`src/rtl/video_timing_pkg.sv`:
```
// Shared raster-timing helpers for the output-side video blocks:
// total/width calculations, reader FSM encodings and the sync-window decode.
package video_timing_pkg;

  localparam logic [0:0] IDLE = 1'b0;
  localparam logic [0:0] RUN  = 1'b1;

  function automatic int timing_total(input int active, input int fp, input int sync, input int bp);
    return active + fp + sync + bp;
  endfunction

  // A one-count raster still needs a 1-bit counter.
  function automatic int cnt_width(input int total);
    return (total > 1) ? $clog2(total) : 1;
  endfunction

  localparam int DEF_H_TOTAL = timing_total(1920, 88, 44, 148);
  localparam int DEF_V_TOTAL = timing_total(1080, 4, 5, 36);
  localparam int DEF_HCNT_W  = cnt_width(DEF_H_TOTAL);
  localparam int DEF_VCNT_W  = cnt_width(DEF_V_TOTAL);

  function automatic logic in_window(input logic [31:0] cnt, input logic [31:0] lo,
                                     input logic [31:0] len);
    return (cnt >= lo) && (cnt < lo + len);
  endfunction

endpackage

```
`src/rtl/video_timing_gen.sv`:
```
// Free-running hcnt/vcnt raster generator with active/hsync/vsync decode.
// Counters sit at the frame origin while disabled.
module video_timing_gen
  import video_timing_pkg::*;
#(
  parameter int H_ACTIVE = 1920,
  parameter int H_FP     = 88,
  parameter int H_SYNC   = 44,
  parameter int H_BP     = 148,
  parameter int V_ACTIVE = 1080,
  parameter int V_FP     = 4,
  parameter int V_SYNC   = 5,
  parameter int V_BP     = 36
) (
  input  logic clk,
  input  logic rst,
  input  logic en,
  output logic active,
  output logic hs,
  output logic vs,
  output logic sof
);

  localparam int H_TOTAL = timing_total(H_ACTIVE, H_FP, H_SYNC, H_BP);
  localparam int V_TOTAL = timing_total(V_ACTIVE, V_FP, V_SYNC, V_BP);
  localparam int HW      = cnt_width(H_TOTAL);
  localparam int VW      = cnt_width(V_TOTAL);

  localparam logic [HW-1:0] H_LAST = HW'(H_TOTAL - 1);
  localparam logic [VW-1:0] V_LAST = VW'(V_TOTAL - 1);

  logic [HW-1:0] hcnt_r;
  logic [VW-1:0] vcnt_r;

  // Raster counters: vcnt steps on every hcnt wrap.
  always_ff @(posedge clk) begin
    if (rst || !en) begin
      hcnt_r <= '0;
      vcnt_r <= '0;
    end else if (hcnt_r == H_LAST) begin
      hcnt_r <= '0;
      vcnt_r <= (vcnt_r == V_LAST) ? '0 : vcnt_r + 1'b1;
    end else begin
      hcnt_r <= hcnt_r + 1'b1;
    end
  end

  assign active = en && (hcnt_r < HW'(H_ACTIVE)) && (vcnt_r < VW'(V_ACTIVE));
  assign hs     = en && in_window(32'(hcnt_r), 32'(H_ACTIVE + H_FP), 32'(H_SYNC));
  assign vs     = en && in_window(32'(vcnt_r), 32'(V_ACTIVE + V_FP), 32'(V_SYNC));
  assign sof    = active && (hcnt_r == '0) && (vcnt_r == '0);

endmodule

```
`src/rtl/fifo_video_reader.sv`:
```
// Read-side FIFO consumer: pops one word per active pixel and emits a
// registered de/hs/vs/data stream with sticky underflow reporting.
module fifo_video_reader
  import video_timing_pkg::*;
#(
  parameter int DW       = 24,
  parameter int H_ACTIVE = 1920,
  parameter int H_FP     = 88,
  parameter int H_SYNC   = 44,
  parameter int H_BP     = 148,
  parameter int V_ACTIVE = 1080,
  parameter int V_FP     = 4,
  parameter int V_SYNC   = 5,
  parameter int V_BP     = 36
) (
  input  logic          clk_i,
  input  logic          rst_i,
  input  logic          rval_i,
  input  logic [DW-1:0] rdata_i,
  output logic          rrdy_o,
  output logic          de_o,
  output logic          hs_o,
  output logic          vs_o,
  output logic [DW-1:0] data_o,
  output logic          underflow_o,
  output logic          frame_start_o
);

  logic [0:0]    state_r;
  logic          run_s;
  logic          active_s;
  logic          hs_s;
  logic          vs_s;
  logic          sof_s;
  logic          pop_s;
  logic          starve_s;
  logic          de_r;
  logic          hs_r;
  logic          vs_r;
  logic [DW-1:0] data_r;
  logic          underflow_r;
  logic          frame_start_r;

  assign run_s = (state_r == RUN);

  video_timing_gen #(
    .H_ACTIVE (H_ACTIVE),
    .H_FP     (H_FP),
    .H_SYNC   (H_SYNC),
    .H_BP     (H_BP),
    .V_ACTIVE (V_ACTIVE),
    .V_FP     (V_FP),
    .V_SYNC   (V_SYNC),
    .V_BP     (V_BP)
  ) u_timing (
    .clk    (clk_i),
    .rst    (rst_i),
    .en     (run_s),
    .active (active_s),
    .hs     (hs_s),
    .vs     (vs_s),
    .sof    (sof_s)
  );

  // Pop request depends only on raster position, never on rval_i.
  assign rrdy_o   = active_s;
  assign pop_s    = active_s && rval_i;
  assign starve_s = active_s && !rval_i;

  // Start-up alignment: the first valid word opens the raster; only reset returns to IDLE.
  always_ff @(posedge clk_i) begin
    if (rst_i) begin
      state_r <= IDLE;
    end else begin
      case (state_r)
        IDLE:    state_r <= rval_i ? RUN : IDLE;
        RUN:     state_r <= RUN;
        default: state_r <= IDLE;
      endcase
    end
  end

  // Output register, one cycle behind the counters; a starved pixel goes out as zero.
  always_ff @(posedge clk_i) begin
    if (rst_i) begin
      de_r          <= 1'b0;
      hs_r          <= 1'b0;
      vs_r          <= 1'b0;
      data_r        <= '0;
      underflow_r   <= 1'b0;
      frame_start_r <= 1'b0;
    end else begin
      de_r          <= active_s;
      hs_r          <= hs_s;
      vs_r          <= vs_s;
      data_r        <= pop_s ? rdata_i : '0;
      underflow_r   <= underflow_r | starve_s;
      frame_start_r <= sof_s;
    end
  end

  assign de_o          = de_r;
  assign hs_o          = hs_r;
  assign vs_o          = vs_r;
  assign data_o        = data_r;
  assign underflow_o   = underflow_r;
  assign frame_start_o = frame_start_r;

endmodule

```
`config.mk`:
```
export PLATFORM = asap7
export DESIGN_NAME = fifo_video_reader
export DESIGN_NICKNAME = d
export VERILOG_FILES = /design/src/rtl/video_timing_pkg.sv /design/src/rtl/video_timing_gen.sv /design/src/rtl/fifo_video_reader.sv
export SDC_FILE = /design/constraint.sdc
export NUM_CORES = 1
export LEC_CHECK = 0
export BUFFER_PORTS_ARGS = -buffer_cell BUFx2_ASAP7_75t_R
export CAP_MARGIN = 10
export CORE_MARGIN = 1.2
export CORE_UTILIZATION = 49
export CORNER = WC
export DETAILED_ROUTE_END_ITERATION = 7
export MAX_ROUTING_LAYER = M5
export PLACE_DENSITY = 0.87
export SLEW_MARGIN = 20
export SYNTH_ARGS = -nofsm -noshare
export SYNTH_HDL_FRONTEND = slang
export SYNTH_HIERARCHICAL = 1
export SYNTH_MINIMUM_KEEP_SIZE = 0
export SYNTH_SLANG_ARGS = --single-unit
export TNS_END_PERCENT = 50
```
`constraint.sdc`:
```
# times in ps, capacitances in fF
create_clock -name clk_i -period 400 [get_ports clk_i]
set_clock_uncertainty 5 [all_clocks]
set_input_delay 80 -clock clk_i [delete_from_list [all_inputs] [get_ports clk_i]]
set_output_delay 80 -clock clk_i [all_outputs]
set_load 2 [all_outputs]
```
### Word-level counts from Yosys, hierarchy flattened

Index checks and enable logic that the tools add are counted.

* $add $sub $neg: 2
* order comparisons: 6
* multipliers: 0
* div/mod/pow operators: 0
* shift-type cells: 0
* equality and inequality tests: 2
* multiplexer cells: 3
* bitwise logic cells: 3
* reduce and logical (&&, ||, !) cells: 17

Operators with widths (number)
* $lt A11 B11 Y1 const B: 2
* $add A12 B1 Y12 const B: 1
* $eq A12 B12 Y1 const B: 1
* $ge A12 B11 Y1 const B: 1
* $logic_not A12 Y1: 1
* $lt A12 B11 Y1 const B: 1
* $lt A12 B12 Y1 const B: 1
* $add A11 B1 Y11 const B: 1
* $eq A11 B11 Y1 const B: 1
* $ge A11 B11 Y1 const B: 1
* $logic_not A11 Y1: 1
* $mux W11: 1
* $logic_and A1 B1 Y1: 10
* $reduce_or A2 Y1: 2
* $logic_not A1 Y1: 2
* $not A1 Y1: 2
* $pmux W1 S2: 1
* $logic_or A1 B1 Y1: 1
* $mux W1: 1
* $or A1 B1 Y1: 1

* RAM bits: 0
* register bits after elaboration: 53
* bits in read-only memories: 0
* memories: 0
* output and inout bits: 30
* input port bits: 27
* latch bits: 0

### Depth between registers and ports, before layout

* word-level depth: 6
* gate-level depth with buffers: 7
* mapped depth without buffers: 5

### Hierarchy

Netlist, hierarchy kept.

Modules (own cells, without submodules)
* video_timing_gen: sequential area each 6.707 µm², cells each 149, area an instance 18.706 µm², instances 1
* fifo_video_reader: sequential area each 8.748 µm², cells each 96, area an instance 14.813 µm², instances 1

### Worst setup path after synthesis

OpenSTA, ideal clock, no wires.

* path type: register -> register
* start point: register u_timing.vcnt_r[8]
* end point: register data_r[0] (netlist: data_o[0])
* clock period less this slack: 414.9 ps
* stages on the path, launching flop included: 7
* arrival time: 382.4 ps
* slack: -14.9 ps
* required time: 367.6 ps
* path through: DFFHQNx1 AND4x1 AO21x1 AND4x1 AND3x4 BUFx12f AND2x4

* word-level cells in the longest chain between the ends: 5

Ends and longest elaborated chain
* start: declaration: RTL line video_timing_gen.sv:33 `logic [VW-1:0] vcnt_r;`
* start signal: assignment: RTL line video_timing_gen.sv:42 `vcnt_r <= (vcnt_r == V_LAST) ? '0 : vcnt_r + 1'b1;`
* $lt A11 B11 Y1: RTL line video_timing_gen.sv:48 `assign active = en && (hcnt_r < HW'(H_ACTIVE)) && (vcnt_r < VW'(V_ACTIVE));`
* $logic_and A1 B1 Y1: RTL line video_timing_gen.sv:48
* named net rrdy_o: RTL line fifo_video_reader.sv:20 `output logic rrdy_o,`
* $logic_and A1 B1 Y1: RTL line fifo_video_reader.sv:67 `assign pop_s = active_s && rval_i;`
* $not A1 Y1 (no source line)
* $reduce_or A2 Y1 (no source line)
* end signal: assignment: RTL line fifo_video_reader.sv:96 `data_r <= pop_s ? rdata_i : '0;`
* end: declaration: RTL line fifo_video_reader.sv:40 `logic [DW-1:0] data_r;`

The timed path passes the listed nets, and every way through them passes these cells.
A chain may end at the register's enable or synchronous reset.

### Final worst setup path

* start point: register u_timing.vcnt_r[8]
* end point: output rrdy_o

* word-level cells in the longest chain between the ends: 2

Ends and longest elaborated chain (RTL line)
* $lt A11 B11 Y1: video_timing_gen.sv:48
* $logic_and A1 B1 Y1: video_timing_gen.sv:48
* end: declaration: fifo_video_reader.sv:20

Every way passes these cells.

==> run metrics <==
clock buffer depth 2; final core occ 66.1%; total die area 114 um2; Ports 57; largest net degree at the start of global routing 25; clock power share 35.1%; Hold Fails Final Rpt 0; Critical Path AT 377 ps; wire length on M2 256 um; area fraction in compound gates after synthesis 8.22%; Yosys top cell area share 46.1%; Max Cap Violations 0; Commonest cells post-synth 53 x DFFHQNx1, 42 x INVx1, 22 x AND3x1, 21 x AND2x4; Simple-Gate Fraction of Synth Area 34.9%; critical path launch point u_timing/vcnt_r[8]; TritonCTS clock tree done; Syn Inst Count 245; hold depth 3; root buf cell BUFx2; syn avg cell area 0.137 um2; period utilization 116%; fill count 265; Worst Hold Launch rst_i; Slew @ Worst Pin 87.0 ps; Reg2Reg Capture Point u_timing/vcnt_r[3]; CP endpoint kind primary output; Max VDD drop 0.00257 V; vias in the first global route 2222; Async S/R FF share, synth 0%; Die Ht 10.7 um; Startpoint Class flop; count of non-filler cells in the finished layout 413; maximum fanout along the worst path 2; Worst-path clk slew 79 ps; H-tree Lvls 2; DRT antenna net count 0; IO buf count 56; sequential power share 55.2%; Initial Util 50.4%; Sw Ratio 22.1%; switching power 50.5 uW; drt initial violations 23; XOR/XNOR Fraction of Synth Area 1.44%; share of cells above drive strength 1 49.9%; Mapped Area 33.5 um2; DRT Wirelength 685 um; post-synthesis register bit count 53; power density over the cells 5190 nW/um2; Worst EP required 315 ps; biggest area consumer among synthesized cells DFFHQNx1; WL/cell 1.66 um; post-synthesis sequential area ratio 46.1%; fin. max-slew vios 0; Max-slew headroom 72.8%; fin area 43.9 um2; RSZ-0062 raised after global routing true; synth warn 33; Fmax 2160 MHz; Yosys cell types 32; clock latency on the worst-skew pair 89 ps; most common cell in the netlist DFFHQNx1; row count 30; Final nets 379; min Tclk post-route 462 ps; Via density 5.86; PnR worst setup slack -62.1 ps; DRC 0; Placement Cell Area 39.8 um2; syn_nets 272; R2R setup slack 0.3 ps; Setup violations, final 1; DP Cell Count 373; gpl congestion 0.533; grt total ovfl 0; core area 66.5 um2; Clock Sinks 53; ys flop type DFFHQNx1; internal power 177 uW; antenna fix cells 0; CP Class flop to primary output; die width 10.7 um; Hold WC Path Type input port to flop; Pre-antenna DRT Iters 3; FF-to-FF path depth 6; area delta synth->final 31.1%; Leakage 0.638 uW; Comb power frac 9.7%; status finished with violations; CTS buffer count 5; M4 wire length 61 um; hpwl dp 453 um; Hold Crit Endpoint run_s; failing checks setup timing; largest family of logic cells by synthesized area simple AND/OR/NAND/NOR gates; top post-synthesis cells by area DFFHQNx1 46%, AND2x4 9.1%, AND3x1 5.7%; M3 wire length 349 um; All-Layer GR Usage 8.81%; adder-cell share of the synthesized area 0%; first-pass GRT wire length 1.00 mm; via count 2419; FF-to-FF Start u_timing/hcnt_r[9]
## state kept, by name, indices dropped and copies added, names as in the netlist
register,count
data_o,24
de_o,1
frame_start_o,1
hs_o,1
run_s,1
u_timing/hcnt_r,12
u_timing/vcnt_r,11
underflow_o,1
vs_o,1
## stage by stage
stage / hold slack (ps) / setup TNS [ps] / total power (uW) / setup slack (ps)
after CTS: 0.117 / -471 / 227 / -64.3
after global routing: 17.5 / -236 / 233 / -78.5
after global placement: 101 / 0 / 147 / 20.6
after floorplan: 82.7 / -60.6 / 141 / -6.63
final: 21.3 / -62.1 / 228 / -62.1
after detailed placement: 103 / 0 / 148 / 14.2
## kinds of logic after synthesis
| kind of cell | count (synthesis) |
|---|---|
| and+or+nand+nor | 110 |
| AOI/OAI and AO/OA | 26 |
| xor gates and xnor gates | 3 |
| DFF | 53 |
| buffers and inverters | 53 |
## power by group through the flow
stage / logic, uW / clock network, uW / registers (uW)
2_1_floorplan: 10.1 / 0 / 131
3_3_place_gp: 16.2 / 0 / 131
3_5_place_dp: 16.6 / 0 / 131
4_1_cts: 20.0 / 80.7 / 126
5_1_grt: 23.1 / 83.5 / 126
6_report: 22.1 / 80.2 / 126
## how the worst max path moves through the flow
stage,slack [ps],endpoint
2_1_floorplan,-7,u_timing/hcnt_r[9]
3_3_place_gp,21,u_timing/hcnt_r[8]
3_5_place_dp,14,data_o[16]
4_1_cts,-64,rrdy_o
5_1_grt,-78,rrdy_o
6_report,-62,rrdy_o
## worst max-delay path, cell delays in order (launching register included)
cell and delay (ps):
DFFHQNx1 97, AND4x1 53, AO21x1 31, AND4x2 57
BUFx6f 29, BUFx6f 22
## layout make-up
cell class                 instances  area, um2  area share, %
timing repair buffer             107       8.03           18.3
inverter                          43       1.92           4.38
clock inverter                     1      0.117          0.266
sequential                        53       15.5           35.2
multi-input combinational        142       15.6           35.6
clock buffer                       7       1.01           2.29
tap                               60       1.75           3.98
## per-layer routing
layer	vias to the layer above	track usage (%)	part of all wire (%)
M1	1009	-	-
M2	1262	14.2	37
M3	125	14.4	51
M4	23	2.22	8.9
M5	0	1.90	2.6
M6	0	-	0
M7	-	-	0
## layout by cell type (no fill, tap or decap)
master      n
OA211x2     1
AND3x1     22
OA21x2      9
OR3x1       7
NAND2x1    12
OR4x1       4
AND4x2      2
BUFx2     108
BUFx6f      3
INVx6       1
AND5x1      3
OR2x2       2
NOR2x2      1
INVx4       1
AND2x4     21
AO21x1      5
AND2x2     12
BUFx24      1
XOR2x2      2
OR5x1       2
NOR2x1      7
OAI21x1     2
AO32x1      1
AND3x2      1
AND4x1      5
BUFx10      1
INVx1      42
XNOR2x2     1
OR5x2       1
NOR3x1      4
AND3x4      4
OR4x2       2
DFFHQNx1   53
BUFx3       1
OR2x4       1
AOI21x1     8
## timing repair
| item | 4_1_cts | 5_1_grt |
|---|---|---|
| gates cloned | 0 | 3 |
| endpoints found under the hold margin | 18 | 6 |
| hold buffers | 18 | 6 |
| resized for setup | 7 | 4 |
| setup endpoints to repair | 1 | 36 |
| pin swaps | 14 | 6 |
| setup buffers | 5 | 0 |
(Power assumes the default switching activity.)
